--- src/rtl/alu_pkg.sv ---
// Shared ALU definitions: function codes, RV32I opcode constants and the decoded-bundle type.
package alu_pkg;

  localparam int unsigned XLEN   = 32;
  localparam int unsigned REG_W  = 5;
  localparam int unsigned FUNC_W = 4;
  localparam int unsigned CNT_W  = 16;

  typedef enum logic [FUNC_W-1:0] {
    FC_NONE  = 4'd0,
    FC_ADD   = 4'd1,
    FC_SUB   = 4'd2,
    FC_SHL_U = 4'd3,
    FC_SHR_U = 4'd4,
    FC_SHL_S = 4'd5,
    FC_SHR_S = 4'd6,
    FC_LT    = 4'd7,
    FC_EQ    = 4'd8,
    FC_NEQ   = 4'd9,
    FC_AND   = 4'd10,
    FC_OR    = 4'd11,
    FC_XOR   = 4'd12,
    FC_NOR   = 4'd13
  } func_code_e;

  localparam logic [6:0] OPC_R     = 7'b0110011;
  localparam logic [6:0] OPC_I     = 7'b0010011;
  localparam logic [6:0] OPC_B     = 7'b1100011;
  localparam logic [6:0] OPC_LOAD  = 7'b0000011;
  localparam logic [6:0] OPC_STORE = 7'b0100011;

  localparam logic [6:0] F7_BASE = 7'b0000000;
  localparam logic [6:0] F7_ALT  = 7'b0100000;

  typedef struct packed {
    func_code_e        func_code;
    logic [REG_W-1:0]  rs1;
    logic [REG_W-1:0]  rs2;
    logic [REG_W-1:0]  rd;
    logic [XLEN-1:0]   imm;
    logic              use_imm;
    logic              is_branch;
    logic              illegal;
  } dec_bundle_t;

  // funct3 mapping shared by register and immediate arithmetic forms (f7 = base)
  function automatic func_code_e base_op(input logic [2:0] funct3);
    case (funct3)
      3'b000:  return FC_ADD;
      3'b001:  return FC_SHL_U;
      3'b010:  return FC_LT;
      3'b011:  return FC_LT;
      3'b100:  return FC_XOR;
      3'b101:  return FC_SHR_U;
      3'b110:  return FC_OR;
      default: return FC_AND;
    endcase
  endfunction

endpackage

--- src/rtl/alu_decoder_if.sv ---
// Valid/ready instruction-in / decoded-bundle-out bus of the ALU decoder.
interface alu_decoder_if;
  import alu_pkg::*;

  logic                 in_valid;
  logic                 in_ready;
  logic [XLEN-1:0]      instr;
  logic                 out_valid;
  logic                 out_ready;
  logic [FUNC_W-1:0]    func_code;
  logic [REG_W-1:0]     rs1;
  logic [REG_W-1:0]     rs2;
  logic [REG_W-1:0]     rd;
  logic [XLEN-1:0]      imm;
  logic                 use_imm;
  logic                 is_branch;
  logic                 illegal;
  logic [CNT_W-1:0]     illegal_cnt;

  modport master (
    output in_valid, instr, out_ready,
    input  in_ready, out_valid, func_code, rs1, rs2, rd, imm,
           use_imm, is_branch, illegal, illegal_cnt
  );

  modport slave (
    input  in_valid, instr, out_ready,
    output in_ready, out_valid, func_code, rs1, rs2, rd, imm,
           use_imm, is_branch, illegal, illegal_cnt
  );

endinterface

--- src/rtl/alu_dec_comb.sv ---
// Combinational RV32I -> ALU bundle decode; unsupported encodings yield a zeroed illegal bundle.
module alu_dec_comb
  import alu_pkg::*;
(
  input  logic [XLEN-1:0] instr,
  output dec_bundle_t     dec
);

  logic [6:0]      opcode;
  logic [2:0]      funct3;
  logic [6:0]      funct7;
  logic [XLEN-1:0] i_imm;
  logic [XLEN-1:0] s_imm;
  logic [XLEN-1:0] b_imm;
  logic [XLEN-1:0] shamt;

  assign opcode = instr[6:0];
  assign funct3 = instr[14:12];
  assign funct7 = instr[31:25];
  assign i_imm  = {{20{instr[31]}}, instr[31:20]};
  assign s_imm  = {{20{instr[31]}}, instr[31:25], instr[11:7]};
  assign b_imm  = {{20{instr[31]}}, instr[7], instr[30:25], instr[11:8], 1'b0};
  assign shamt  = {27'd0, instr[24:20]};

  logic            legal;
  func_code_e      fc;
  logic            use_imm;
  logic            is_branch;
  logic [XLEN-1:0] imm;

  always_comb begin
    legal     = 1'b1;
    fc        = FC_NONE;
    use_imm   = 1'b0;
    is_branch = 1'b0;
    imm       = '0;
    case (opcode)
      OPC_R: begin
        if (funct7 == F7_BASE)                           fc = base_op(funct3);
        else if (funct7 == F7_ALT && funct3 == 3'b000)   fc = FC_SUB;
        else if (funct7 == F7_ALT && funct3 == 3'b101)   fc = FC_SHR_S;
        else                                             legal = 1'b0;
      end
      OPC_I: begin
        use_imm = 1'b1;
        // shift forms carry funct7 in the upper immediate bits
        if (funct3 == 3'b001) begin
          imm = shamt;
          if (funct7 == F7_BASE) fc = FC_SHL_U;
          else                   legal = 1'b0;
        end else if (funct3 == 3'b101) begin
          imm = shamt;
          if (funct7 == F7_BASE)     fc = FC_SHR_U;
          else if (funct7 == F7_ALT) fc = FC_SHR_S;
          else                       legal = 1'b0;
        end else begin
          imm = i_imm;
          fc  = base_op(funct3);
        end
      end
      OPC_B: begin
        is_branch = 1'b1;
        imm       = b_imm;
        case (funct3)
          3'b000:         fc = FC_EQ;
          3'b001:         fc = FC_NEQ;
          3'b100, 3'b110: fc = FC_LT;
          default:        legal = 1'b0;
        endcase
      end
      OPC_LOAD: begin
        fc      = FC_ADD;
        use_imm = 1'b1;
        imm     = i_imm;
      end
      OPC_STORE: begin
        fc      = FC_ADD;
        use_imm = 1'b1;
        imm     = s_imm;
      end
      default: legal = 1'b0;
    endcase
  end

  always_comb begin
    dec     = '0;
    dec.rs1 = instr[19:15];
    dec.rs2 = instr[24:20];
    dec.rd  = instr[11:7];
    if (legal) begin
      dec.func_code = fc;
      dec.imm       = imm;
      dec.use_imm   = use_imm;
      dec.is_branch = is_branch;
    end else begin
      dec.illegal   = 1'b1;
    end
  end

endmodule

--- src/rtl/alu_decoder.sv ---
// Registered ALU decoder with one-entry skid buffer and optional illegal-bundle
// counter (enabled by defining ALU_DEC_ILLEGAL_CNT_EN).
module alu_decoder
  import alu_pkg::*;
(
  input  logic         clk,
  input  logic         rst_n,
  alu_decoder_if.slave bus
);

  dec_bundle_t dec_c;
  dec_bundle_t out_q, out_d;
  dec_bundle_t skid_q, skid_d;
  logic        out_valid_q, out_valid_d;
  logic        skid_valid_q, skid_valid_d;
  logic        in_ready_q;
  logic        accept_c;
  logic        out_free_c;

  alu_dec_comb u_dec_comb (
    .instr (bus.instr),
    .dec   (dec_c)
  );

  assign accept_c   = bus.in_valid && in_ready_q;
  assign out_free_c = !out_valid_q || bus.out_ready;

  // Output stage refills from skid first so order is preserved
  always_comb begin
    out_d        = out_q;
    out_valid_d  = out_valid_q;
    skid_d       = skid_q;
    skid_valid_d = skid_valid_q;
    if (out_free_c) begin
      if (skid_valid_q) begin
        out_d        = skid_q;
        out_valid_d  = 1'b1;
        skid_valid_d = 1'b0;
      end else if (accept_c) begin
        out_d        = dec_c;
        out_valid_d  = 1'b1;
      end else begin
        out_valid_d  = 1'b0;
      end
    end else if (accept_c) begin
      skid_d       = dec_c;
      skid_valid_d = 1'b1;
    end
  end

  always_ff @(posedge clk or negedge rst_n) begin
    if (!rst_n) begin
      out_q        <= '0;
      out_valid_q  <= 1'b0;
      skid_q       <= '0;
      skid_valid_q <= 1'b0;
      in_ready_q   <= 1'b1;
    end else begin
      out_q        <= out_d;
      out_valid_q  <= out_valid_d;
      skid_q       <= skid_d;
      skid_valid_q <= skid_valid_d;
      in_ready_q   <= !skid_valid_d;
    end
  end

`ifdef ALU_DEC_ILLEGAL_CNT_EN
  logic [CNT_W-1:0] illegal_cnt_q;

  // Saturating count of illegal bundles handed to the consumer
  always_ff @(posedge clk or negedge rst_n) begin
    if (!rst_n) begin
      illegal_cnt_q <= '0;
    end else if (out_valid_q && bus.out_ready && out_q.illegal
                 && illegal_cnt_q != {CNT_W{1'b1}}) begin
      illegal_cnt_q <= illegal_cnt_q + CNT_W'(1);
    end
  end

  assign bus.illegal_cnt = illegal_cnt_q;
`else
  assign bus.illegal_cnt = '0;
`endif

  assign bus.in_ready  = in_ready_q;
  assign bus.out_valid = out_valid_q;
  assign bus.func_code = out_q.func_code;
  assign bus.rs1       = out_q.rs1;
  assign bus.rs2       = out_q.rs2;
  assign bus.rd        = out_q.rd;
  assign bus.imm       = out_q.imm;
  assign bus.use_imm   = out_q.use_imm;
  assign bus.is_branch = out_q.is_branch;
  assign bus.illegal   = out_q.illegal;

endmodule

--- src/flat_wrapper.sv ---
// flat-port wrapper written by rule: the top's interface ports become plain ports
module alu_decoder_flat import alu_pkg::*;
  (clk, rst_n, bus_in_valid, bus_instr, bus_out_ready, bus_in_ready, bus_out_valid, bus_func_code, bus_rs1, bus_rs2, bus_rd, bus_imm, bus_use_imm, bus_is_branch, bus_illegal, bus_illegal_cnt);
  alu_decoder_if bus_i ();
  input  logic clk;
  input  logic rst_n;
  input wire logic [$bits(bus_i.in_valid)-1:0] bus_in_valid;
  input wire logic [$bits(bus_i.instr)-1:0] bus_instr;
  input wire logic [$bits(bus_i.out_ready)-1:0] bus_out_ready;
  output wire logic [$bits(bus_i.in_ready)-1:0] bus_in_ready;
  output wire logic [$bits(bus_i.out_valid)-1:0] bus_out_valid;
  output wire logic [$bits(bus_i.func_code)-1:0] bus_func_code;
  output wire logic [$bits(bus_i.rs1)-1:0] bus_rs1;
  output wire logic [$bits(bus_i.rs2)-1:0] bus_rs2;
  output wire logic [$bits(bus_i.rd)-1:0] bus_rd;
  output wire logic [$bits(bus_i.imm)-1:0] bus_imm;
  output wire logic [$bits(bus_i.use_imm)-1:0] bus_use_imm;
  output wire logic [$bits(bus_i.is_branch)-1:0] bus_is_branch;
  output wire logic [$bits(bus_i.illegal)-1:0] bus_illegal;
  output wire logic [$bits(bus_i.illegal_cnt)-1:0] bus_illegal_cnt;
  assign bus_i.in_valid = bus_in_valid;
  assign bus_i.instr = bus_instr;
  assign bus_i.out_ready = bus_out_ready;
  assign bus_in_ready = bus_i.in_ready;
  assign bus_out_valid = bus_i.out_valid;
  assign bus_func_code = bus_i.func_code;
  assign bus_rs1 = bus_i.rs1;
  assign bus_rs2 = bus_i.rs2;
  assign bus_rd = bus_i.rd;
  assign bus_imm = bus_i.imm;
  assign bus_use_imm = bus_i.use_imm;
  assign bus_is_branch = bus_i.is_branch;
  assign bus_illegal = bus_i.illegal;
  assign bus_illegal_cnt = bus_i.illegal_cnt;
  alu_decoder u_core (.clk(clk), .rst_n(rst_n), .bus(bus_i));
endmodule
--- config.mk ---
export PLATFORM = ihp-sg13g2
export DESIGN_NAME = alu_decoder_flat
export DESIGN_NICKNAME = d
export VERILOG_FILES = /design/src/rtl/alu_pkg.sv /design/src/rtl/alu_decoder_if.sv /design/src/rtl/alu_dec_comb.sv /design/src/rtl/alu_decoder.sv /design/src/flat_wrapper.sv
export SDC_FILE = /design/constraint.sdc
export NUM_CORES = 1
export LEC_CHECK = 0
export ABC_AREA = 1
export ABC_CLOCK_PERIOD_IN_PS = 2700
export BUFFER_PORTS_ARGS = -buffer_cell sg13g2_buf_2
export CORE_MARGIN = 20
export CORE_UTILIZATION = 40
export DETAILED_ROUTE_END_ITERATION = 8
export SYNTH_ARGS = -nofsm -noshare
export SYNTH_HDL_FRONTEND = slang
export SYNTH_SLANG_ARGS = --single-unit
--- constraint.sdc ---
create_clock -name clk -period 2.7 [get_ports clk]
set_input_delay 0.27 -clock clk [delete_from_list [all_inputs] [get_ports clk]]
set_output_delay 0.27 -clock clk [all_outputs]
set_load 0.005 [all_outputs]
==> key figures, run 1 <==
Run status
  – Status: finished with violations
  – Failing checks: fanout limit

Setup path
  – R2R setup slack: approximately 1.2 ns
  – Critical path arrival: between 1.5 and 2 ns
  – CP Class: reg -> reg
  – RR Endpoint: u_core.skid_q[46]
  – Reg-to-Reg Start: u_core.bus.out_valid
  – Critical Path End Type: flip-flop
  – Crit-path max FO: 8
  – CP required: 2.90 ns
  – R2R cell count: 9
  – Crit path from: u_core.bus.out_valid
  – CP startpoint kind: flip-flop

STA
  – Period utilisation layout: 56.3%
  – Rel. slew slack: around 90%
  – RSZ-0062 raised after global routing: no
  – Slew Viols, Final: 0
  – Max-fanout violation count: 1
  – Final hold vios: 0
  – Final Critical Period: 1.52 ns
  – Worst Max-Slew Pin Slew: 0.263 ns
  – Max Fclk: 658 MHz
  – Fin Setup TNS: 0 ns
  – Skew final: between 0.004 and 0.005 ns
  – Finish-stage setup viols: 0

Floorplan
  – Std-Cell Rows: 34
  – Tap Cells: 0
  – Starting Density: 41.7%
  – Die extent in x: 174 µm
  – Core Area: 17100 µm²
  – DIE HEIGHT: ~170 µm
  – Num ports: about 110
  – Total die area: 30100 µm²

CTS
  – CTS tree: built
  – H-Tree Level Count: 4
  – Setup Buffers After CTS: 0
  – Cts repair resizes: 0
  – CTS Root Cell: buf_4
  – Clock Sinks: 73
  – CTS buffer count: 17
  – Worst-path clk slew: ~0.030 ns
  – CTS max path bufs: 2
  – Hold_buf cts: 0
  – Clock Latency Late Sink: 0.33 ns

Pwr
  – PwrDens: between 300 and 400 nW/µm²
  – Pleak: 0.591 µW
  – Max IR drop VDD: 2750 µV

Synth
  – Main area contributors after synthesis: dfrbpq_1 50%, nand2_1 8.3%, a21oi_1 7.0%, nand2_2 6.1%, buf_1 5.1%
  – Cell count after synthesis: 482
  – Synth area leader: dfrbpq_1
  – Sequential area share after synthesis: around half
  – Top cell type's share of synthesized area: 50.1%
  – Post-Syn Area: between 7000 and 8000 µm²
  – YS warnings: 1
  – Cell variety after synth: 27
  – FF+latch count, synth: 73
  – Syn avg cell area: 14.8 µm²

GRT
  – GRT overflow: 0
  – Total Routing Usage GR: 6.66%
  – Vias in the first global route: 3446
  – Initial antenna violation count: 0
  – First-pass GRT wire length: 22900 µm
  – Largest net degree at the start of global routing: 17

Detailed routing
  – DR WL Metal3: between 6000 and 7000 µm
  – Metal4 routed WL: 218 µm
  – Vias per cell: around 5.5
  – DR DRC count: 0
  – Final ANT Viol Nets: 0
  – Top layer in use: Metal4
  – Via count: 3283
  – Wl on Metal2: 7470 µm
  – TritonRoute pass-1 iters: 4
  – Wire length per cell: 24.4 µm
  – Initial DRC Count: 165
  – WL final: 14600 µm

Final layout
  – Multi-input gate area: between 2000 and 3000 µm²
  – Share of cells above drive strength 1: 26.5%
  – Area Growth Syn to Fin: 16.3%
  – Register area: around 3600 µm²
  – Commonest non-fill, non-tap cell in the layout: buf_2
  – Antenna diode count: 0
  – Final net count: 628
  – Fillers: 1040
  – Post-route core utilization: 48.6%
  – Most frequent cells in the layout: 91 x buf_2, 82 x nand2_1, 73 x dfrbpq_1

Place
  – Global placement routability congestion: around 0.59
  – Number of port buffers: 91
  – Hpwl dp: 11700 µm

Run
  – Max-cap violations: 0

Hold path
  – Hold Path End: u_core.skid_q[47]
  – Hold Crit Class: in -> reg
  – Worst Min Path Start: bus_instr[17]
  – Worst hold path cell count: 3
-- layer usage --
| metal | vias to the layer above | track usage [%] |
|---|---|---|
| Metal5 | - | 0 |
| Metal4 | 0 | 0 |
| Metal3 | 45 | 11.0 |
| Metal2 | 1474 | 16.2 |
| Metal1 | 1764 | - |
-- worst max path at each step --
| stage | endpoint | cells after the start |
|---|---|---|
| CTS | u_core.skid_q[46] | 9 |
| detailed placement | u_core.bus.imm[3] | 13 |
| global placement | u_core.bus.imm[2] | 13 |
| finish | u_core.skid_q[46] | 9 |
| global route | u_core.skid_q[46] | 9 |
| floorplan | u_core.bus.imm[11] | 12 |
-- worst max-delay path, cell delays in order (launching register included) --
cell,delay [ns]
dfrbpq_1,0.18
nor2b_1,0.12
inv_1,0.07
nor3_1,0.17
buf_1,0.19
buf_1,0.15
buf_1,0.20
buf_1,0.19
nor2_1,0.07
a21oi_1,0.07
-- sequential cells by signal, summed over array words and instances (netlist names), 4 cells and up --
name	flops
u_core.bus.rs2	5
u_core.skid_q	35
u_core.bus.imm	13
u_core.bus.rd	5
u_core.bus.func_code	4
u_core.bus.rs1	5
-- report_power, final --
| part | internal [µW] | switching (µW) | total (µW) |
|---|---|---|---|
| clock | 454 | 295 | 750 |
| sequential | 1840 | 96.6 | 1940 |
| combinational | 266 | 275 | 541 |
| total | 2560 | 666 | 3230 |
-- logic make-up (layout without fill, tap and decap cells) --
| kind of cell | after synthesis | count (layout) | share of synthesized area (%) |
|---|---|---|---|
| muxes | 18 | 18 | 4.60 |
| DFF | 73 | 73 | 50.1 |
| other | 1 | 16 | 0.102 |
| AOI/OAI and AO/OA | 88 | 88 | 11.4 |
| and+or+nand+nor | 195 | 195 | 22.7 |
| buffers and inverters | 107 | 207 | 11.1 |
-- through the flow --
stage | instance area [µm²] | worst slack (ns) | power (µW) | hold slack (ns) | std cells
floorplan | 7240 | 1.45 | 2260 | 0.279 | 497
global placement | 7870 | 1.00 | 2480 | 0.290 | 573
detailed placement | 7870 | 0.930 | 2500 | 0.285 | 573
CTS | 8300 | 1.16 | 3260 | 0.120 | 597
global route | 8300 | 1.02 | 3390 | 0.107 | 597
finish | 8300 | 1.18 | 3230 | 0.132 | 597
-- synthesized netlist by cell type, drive strengths merged --
library cell / count
nand2: 122
dfrbpq: 73
buf: 57
a21oi: 56
inv: 50
nor2: 47
o21ai: 28
mux2: 18
nand3: 13
nor2b: 6
a22oi: 4
nor3: 3
and2: 1
nand2b: 1
nand4: 1
nor4: 1
tielo: 1
-- area by class of cell --
class	count	area share (%)
sequential	73	43.1
multi-input combinational	301	33.3
timing repair buffer	133	13.6
clock buffer	17	4.72
inverter	50	3.43
tie	16	1.40
clock inverter	7	0.459
No activity file was read; power rests on OpenSTA's default activity.
==> inputs of run 2 (changes only) <==
ABC_CLOCK_PERIOD_IN_PS = 1500   (was 2700)
clock period = 1.5 ns   (was 2.7 ns; I/O delays follow)
==> run 2 against run 1 <==
Critical path depth is 5 higher. Non-clock buffer count rose by 11. Critical endpoint is now u_core.bus.imm[6]. The run still ends with fanout limit unresolved. Largest cell class unchanged. Sequential share of layout area shrank 0.76 points. Combinational power grew 84%. Global-route usage down 0.13 points. Total power rose by 80%. Cell area is 1.8% higher. Register-to-register slack worse by 0.95 ns. Clock-buffer cell count is the same. Clock power increased by 79%. Clock skew about the same. Die area unchanged.
==> key figures, run 2 (synthesis results as in run 1) <==
Run status
  – Status: finished with violations
  – Failing checks: fanout limit

Floorplan
  – DIE HEIGHT: 174 µm (unchanged)
  – Starting Density: 41.7% (unchanged)
  – Std-Cell Rows: 34 (unchanged)
  – Tap Cells: 0 (unchanged)
  – Die extent in x: 174 µm (unchanged)
  – Core Area: 17100 µm² (unchanged)
  – Num ports: 108 (unchanged)
  – Total die area: 30100 µm² (unchanged)

CTS
  – CTS Root Cell: buf_4
  – Clock Latency Late Sink: 0.33 ns (about the same)
  – CTS max path bufs: 2 (unchanged)
  – Worst-path clk slew: 0.03 ns (about the same)
  – Clock Sinks: 73 (unchanged)
  – CTS buffer count: 17 (unchanged)
  – H-Tree Level Count: 4 (unchanged)
  – CTS tree: built

Final layout
  – Commonest non-fill, non-tap cell in the layout: buf_2
  – Area Growth Syn to Fin: 18.4%
  – Non-Filler Instances: 608 (+1.8%)
  – Final net count: 639 (+1.8%)
  – Most frequent cells in the layout: 94 x buf_2, 82 x nand2_1, 73 x dfrbpq_1
  – Reg with most FFs: u_core.skid_q
  – Share of cells above drive strength 1: 27.0% (+0.51 points)
  – Fillers: 1032 (-0.77%)
  – Final design instance area without fill: 8450 µm² (+1.8%)
  – Max reg flops: 35 (unchanged)
  – Antenna diode count: 0 (unchanged)

STA
  – Rel. slew slack: 88.8% (-0.70 points)
  – Max-fanout violation count: 1 (unchanged)
  – Skew final: 0.00416 ns (-0.0000461 ns)
  – RSZ-0062 raised after global routing: no
  – Final setup margin: 0.106 ns (-1.07 ns)
  – Finish-stage setup viols: 0 (unchanged)
  – Final Critical Period: 1.39 ns
  – Slew Viols, Final: 0 (unchanged)
  – Period utilisation layout: slightly above 90%
  – Max Fclk: 717 MHz
  – Worst Max-Slew Pin Slew: 0.280 ns (+0.0176 ns)
  – Final hold vios: 0 (unchanged)
  – Fin Setup TNS: 0 ns (unchanged)

GRT
  – Largest net degree at the start of global routing: 17 (unchanged)
  – Vias in the first global route: 3550 (+3.0%)
  – Total Routing Usage GR: 6.53% (-0.13 points)
  – First-pass GRT wire length: 22500 µm (-1.8%)
  – GRT overflow: 0 (unchanged)
  – Metal4 Usage GRT: 0% (unchanged)
  – Initial antenna violation count: 0 (unchanged)
  – Gr busiest metal: Metal2
  – Metal2 Use GR: 15.2% (-1.0 points)
  – Metal3 Use GR: 11.3% (+0.34 points)

Place
  – Hpwl dp: 11800 µm (+1.4%)
  – Placed insts: 580 (+1.2%)
  – Placed Instance Area: 7950 µm² (+1.0%)
  – Global placement routability congestion: 0.589 (-0.41%)
  – Number of port buffers: 91 (unchanged)
  – Place WS: 0.114 ns (-0.817 ns)

Detailed routing
  – DR DRC count: 0 (unchanged)
  – Via count: 3324 (+1.2%)
  – Initial DRC Count: 147 (-11%)
  – Final ANT Viol Nets: 0 (unchanged)
  – TritonRoute pass-1 iters: 4 (unchanged)
  – Vias per cell: 5.47 (-0.58%)
  – Wire length per cell: 23.6 µm (-3.3%)
  – WL final: 14300 µm (-1.5%)

Setup path
  – Most frequent CP cell: nand2_2
  – CP Class: in -> reg
  – Delay of the slowest cell on the worst path: 0.36 ns (+0.16 ns)
  – Critical Path End Type: flip-flop
  – Crit path cell chain: dlygate4sd3_1 > buf_2 > nor2_1 > nand3_1 > nor2_1 > nand2_1 > nand2_1 > nor2_2 > nand2_2 > buf_8 > nand2_2 > nand2_2 > nand2_2 > nand2_2
  – CP required: 1.71 ns (-1.19 ns)
  – Critical path arrival: 1.61 ns (-0.11 ns)
  – Crit-path max FO: 8 (unchanged)
  – Slowest stage cell, crit path: dlygate4sd3_1
  – CP startpoint kind: primary input

Hold path
  – Hold Crit Class: in -> reg

Run
  – Max-cap violations: 0 (unchanged)

Pwr
  – Max IR drop VDD: 12200 µV (+340%)
  – Pleak: 0.586 µW (-0.87%)
  – PwrDens: 689 nW/µm² (+77%)
run 2: changes by cell type in the layout (fill, tap and decap cells not counted), sizes merged:
cell,change
buf,+7
dlygate4sd3,+4
run 2: layer usage:
metal   part of all wire, %  vias up  wire (µm)
Metal5                    0        -          0
Metal4                  2.0        0        288
Metal3                   48       53       6890
Metal2                   50     1494       7150
Metal1                    -     1777          -
run 2: final cells by class:
cell class | instances | area, µm² | share of cell area (%)
tie | 16 | 116 | 1.37
multi-input combinational | 301 | 2770 | 32.7
timing repair buffer | 144 | 1280 | 15.1
clock inverter | 7 | 38.1 | 0.451
inverter | 50 | 285 | 3.37
sequential | 73 | 3580 | 42.3
clock buffer | 17 | 392 | 4.64
run 2: final timing paths:
check | start | to | slack (ns) | cells past startpoint
worst max-delay path | bus_instr[26] | u_core.bus.imm[6] | 0.11 | 14
worst min-delay path | bus_instr[18] | u_core.skid_q[48] | 0.01 | 3
worst max register to register | u_core.skid_valid_q | u_core.bus.imm[30] | 0.23 | 8
worst min register to register | u_core.bus.imm[1] | u_core.bus.imm[1] | 0.29 | 2
max in group asynchronous | rst_n | u_core.bus.imm[4] | 0.96 | 3
min in group asynchronous | rst_n | u_core.bus.rs2[3] | 0.06 | 1
run 2: report_power, final:
group	internal (µW)	switching (µW)
registers	3310	175
logic	494	499
clock network	816	519
total	4620	1190
run 2: critical path: cells and delay by family:
family	cells	cell delay, ns
simple gates	11	0.89
buf+inv	3	0.56
run 2: stage by stage:
| step | util, % | power [µW] | hold WS (ns) |
|---|---|---|---|
| 2_1_floorplan | - | 4060 | 0.247 |
| 3_3_place_gp | 46.5 | 4490 | 0.282 |
| 3_5_place_dp | 46.5 | 4520 | 0.285 |
| 4_1_cts | 49.1 | 5870 | 0.00156 |
| 5_1_grt | 49.4 | 6100 | 0.000751 |
| 6_report | 49.4 | 5820 | 0.0103 |
run 2: repair_timing:
action                                 in CTS  in global routing
gates resized for setup                     0                  1
hold buffers                                1                  3
setup endpoints to repair                   0                  6
setup buffers                               0                  0
endpoints found under the hold margin       1                  3
==> inputs of run 3 (changes only) <==
==> constraint.sdc (replaced) <==
create_clock -name clk -period 1.5 [get_ports clk]
set_input_delay 0.075 -clock clk [delete_from_list [all_inputs] [get_ports clk]]
set_output_delay 0.075 -clock clk [all_outputs]
set_load 0.005 [all_outputs]
==> run 3 against run 2 <==
The run still ends with fanout limit unresolved. Worst hold slack improved by 0.041 ns. Setup slack improved by 0.0042 ns. Combinational power rose by 6%. Fmax rose by 0.30%. Die area did not move. Sequential share of layout area fell by 1.8 points. Cell area rose by 4.4%. Wire length rose by 4.9%. Clock skew barely moved. Highest routed layer unchanged.
==> key figures, run 3 (synthesis results as in run 1) <==
Floorplan
  – Num ports: 108 (unchanged)
  – Std-Cell Rows: 34 (unchanged)
  – Die extent in x: 174 µm (unchanged)
  – Starting Density: 41.7% (unchanged)
  – Total die area: 30100 µm² (unchanged)
  – Core Area: 17100 µm² (unchanged)
  – Tap Cells: 0 (unchanged)
  – DIE HEIGHT: 174 µm (unchanged)

Run status
  – Status: finished with violations
  – Failing checks: fanout limit

Setup path
  – Worst Path Buf+Inv: 3 (unchanged)
  – CP required: 1.71 ns (about the same)
  – Worst path top cell family by delay: simple AND/OR/NAND/NOR gates
  – Crit path from: bus_instr[26]
  – Critical Path End Type: flip-flop
  – CP startpoint kind: primary input
  – Crit-path max FO: 8 (unchanged)
  – Most frequent CP cell: nand2_2
  – Reg-to-Reg Start: u_core.skid_valid_q
  – CP Class: in -> reg
  – Slowest stage cell, crit path: dlygate4sd3_1
  – Crit path cell chain: dlygate4sd3_1 > buf_2 > nor2_1 > nand2_1 > nor2b_1 > nand3_1 > nand3_1 > nand2_2 > nand2_2 > buf_4 > nand2_2 > nand2_2 > nand2_2 > nand2_2
  – Critical path arrival: 1.60 ns (about the same)
  – R2R cell count: 8 (unchanged)
  – Delay of the slowest cell on the worst path: 0.36 ns (about the same)
  – RR Endpoint: u_core.bus.imm[11]
  – R2R setup slack: 0.27 ns (+0.04 ns)

CTS
  – Setup Buffers After CTS: 0 (unchanged)
  – CTS buffer count: 17 (unchanged)
  – CTS max path bufs: 2 (unchanged)
  – CTS tree: built
  – CTS Root Cell: buf_4
  – H-Tree Level Count: 4 (unchanged)
  – Clock Latency Late Sink: 0.33 ns (about the same)
  – Clock Sinks: 73 (unchanged)
  – Worst-path clk slew: 0.03 ns (about the same)

Hold path
  – Hold Path End: u_core.skid_q[13]
  – Worst hold path cell count: 5 (+2)
  – Worst Min Path Start: bus_instr[30]
  – Hold Crit Class: in -> reg

STA
  – Hold Worst Slack: 0.0508 ns (+0.0405 ns)
  – Period utilisation layout: 92.7% (-0.28 points)
  – Fin Setup TNS: 0 ns (unchanged)
  – Max Fclk: 719 MHz (+0.30%)
  – Worst Max-Slew Pin Slew: 0.268 ns (-0.0117 ns)
  – Max-fanout violation count: 1 (unchanged)
  – Slew Viols, Final: 0 (unchanged)
  – Rel. slew slack: 89.3% (+0.47 points)
  – Final Critical Period: 1.39 ns (-0.00416 ns)
  – RSZ-0062 raised after global routing: no
  – Final hold vios: 0 (unchanged)
  – Skew final: 0.00423 ns (+0.0000680 ns)
  – Finish-stage setup viols: 0 (unchanged)

GRT
  – Initial antenna violation count: 0 (unchanged)
  – GRT overflow: 0 (unchanged)
  – Vias in the first global route: 3674 (+3.5%)
  – Largest net degree at the start of global routing: 17 (unchanged)
  – First-pass GRT wire length: 23300 µm (+3.3%)
  – Total Routing Usage GR: 6.76% (+0.23 points)

Detailed routing
  – Wire length per cell: 24.0 µm (+1.7%)
  – Final ANT Viol Nets: 0 (unchanged)
  – TritonRoute pass-1 iters: 4 (unchanged)
  – Via count: 3437 (+3.4%)
  – Metal4 routed WL: 362 µm (+26%)
  – DR DRC count: 0 (unchanged)
  – DR WL Metal3: 7120 µm (+3.4%)
  – Vias per cell: 5.48 (+0.27%)
  – Top layer in use: Metal4
  – Wl on Metal2: 7550 µm (+5.5%)
  – Initial DRC Count: 104 (-29%)
  – WL final: 15000 µm (+4.9%)

Pwr
  – Max IR drop VDD: 9730 µV (-20%)
  – PwrDens: 667 nW/µm² (-3.2%)
  – Pleak: 0.580 µW (-1.1%)

Final layout
  – Most frequent cells in the layout: 96 x buf_2, 82 x nand2_1, 73 x dfrbpq_1
  – Share of cells above drive strength 1: 27.1% (+0.14 points)
  – Antenna diode count: 0 (unchanged)
  – Reg with most FFs: u_core.skid_q
  – Max reg flops: 35 (unchanged)
  – Commonest non-fill, non-tap cell in the layout: buf_2
  – Area Growth Syn to Fin: 23.7%
  – Final net count: 658 (+3.0%)
  – Non-Filler Instances: 627 (+3.1%)
  – Final design instance area without fill: 8820 µm² (+4.4%)
  – Fillers: 956 (-7.4%)
  – Post-route core utilization: 51.6% (+2.2 points)

Place
  – Global placement routability congestion: 0.590 (about the same)
  – Hpwl dp: 12000 µm (+1.2%)
  – Placed insts: 580 (unchanged)
  – Number of port buffers: 91 (unchanged)
  – Placed Instance Area: 8010 µm² (+0.75%)

Run
  – Max-cap violations: 0 (unchanged)
[run 3: changes by cell type in the layout (fill, tap and decap cells not counted)]
| cell | before | now |
|---|---|---|
| buf_2 | 94 | 96 |
| buf_8 | 17 | 20 |
| dlygate4sd3_1 | 4 | 23 |
| nor3_1 | 3 | 2 |
| nor3_2 | 0 | 1 |
| buf_1 | 44 | 38 |
| nor2b_2 | 2 | 1 |
| nor2b_1 | 4 | 5 |
| buf_4 | 2 | 3 |
[run 3: final cells by class]
cell class / count / area [µm²] / area share [%]
clock inverter: 7 / 38.1 / 0.432
timing repair buffer: 163 / 1650 / 18.7
inverter: 50 / 285 / 3.23
tie: 16 / 116 / 1.32
sequential: 73 / 3580 / 40.5
multi-input combinational: 301 / 2770 / 31.4
clock buffer: 17 / 392 / 4.44
[run 3: how the worst max path moves through the flow]
stage | endpoint | slack, ns | cells after the start
after floorplan | u_core.bus.rd[0] | 0.43 | 7
after global placement | u_core.skid_q[44] | 0.16 | 7
after detailed placement | u_core.skid_q[41] | 0.14 | 7
after CTS | u_core.skid_q[41] | 0.1 | 7
after global routing | u_core.bus.imm[11] | 0.01 | 14
final | u_core.bus.imm[7] | 0.11 | 14
[run 3: power by group]
group,total [µW],internal [µW],switching (µW)
clock,1340,817,523
sequential,3490,3310,181
combinational,1050,537,512
total,5880,4670,1220
[run 3: what timing repair did]
item / 4_1_cts / 5_1_grt
gates resized for setup: 0 / 1
setup endpoints to repair: 0 / 1
hold buffers: 23 / 0
hold endpoints to repair: 32 / 0
[run 3: metal layers]
metal | vias to the layer above | GRT usage, %
Metal4 | 0 | 0.149
Metal2 | 1544 | 16.0
Metal1 | 1831 | -
Metal3 | 62 | 11.4
Metal5 | - | 0
[run 3: per-stage QoR]
step	total power, µW	setup slack (ns)
floorplan	4060	0.430
global placement	4510	0.163
detailed placement	4540	0.135
CTS	5940	0.0965
global route	6160	0.00965
finish	5880	0.110
[run 3: worst register-to-register path: cells and delay by family (launching register included)]
| kind | cells | stage delay [ns] |
|---|---|---|
| buf+inv | 3 | 0.36 |
| simple gates | 3 | 0.34 |
| flops | 1 | 0.25 |
| compound gates | 2 | 0.16 |
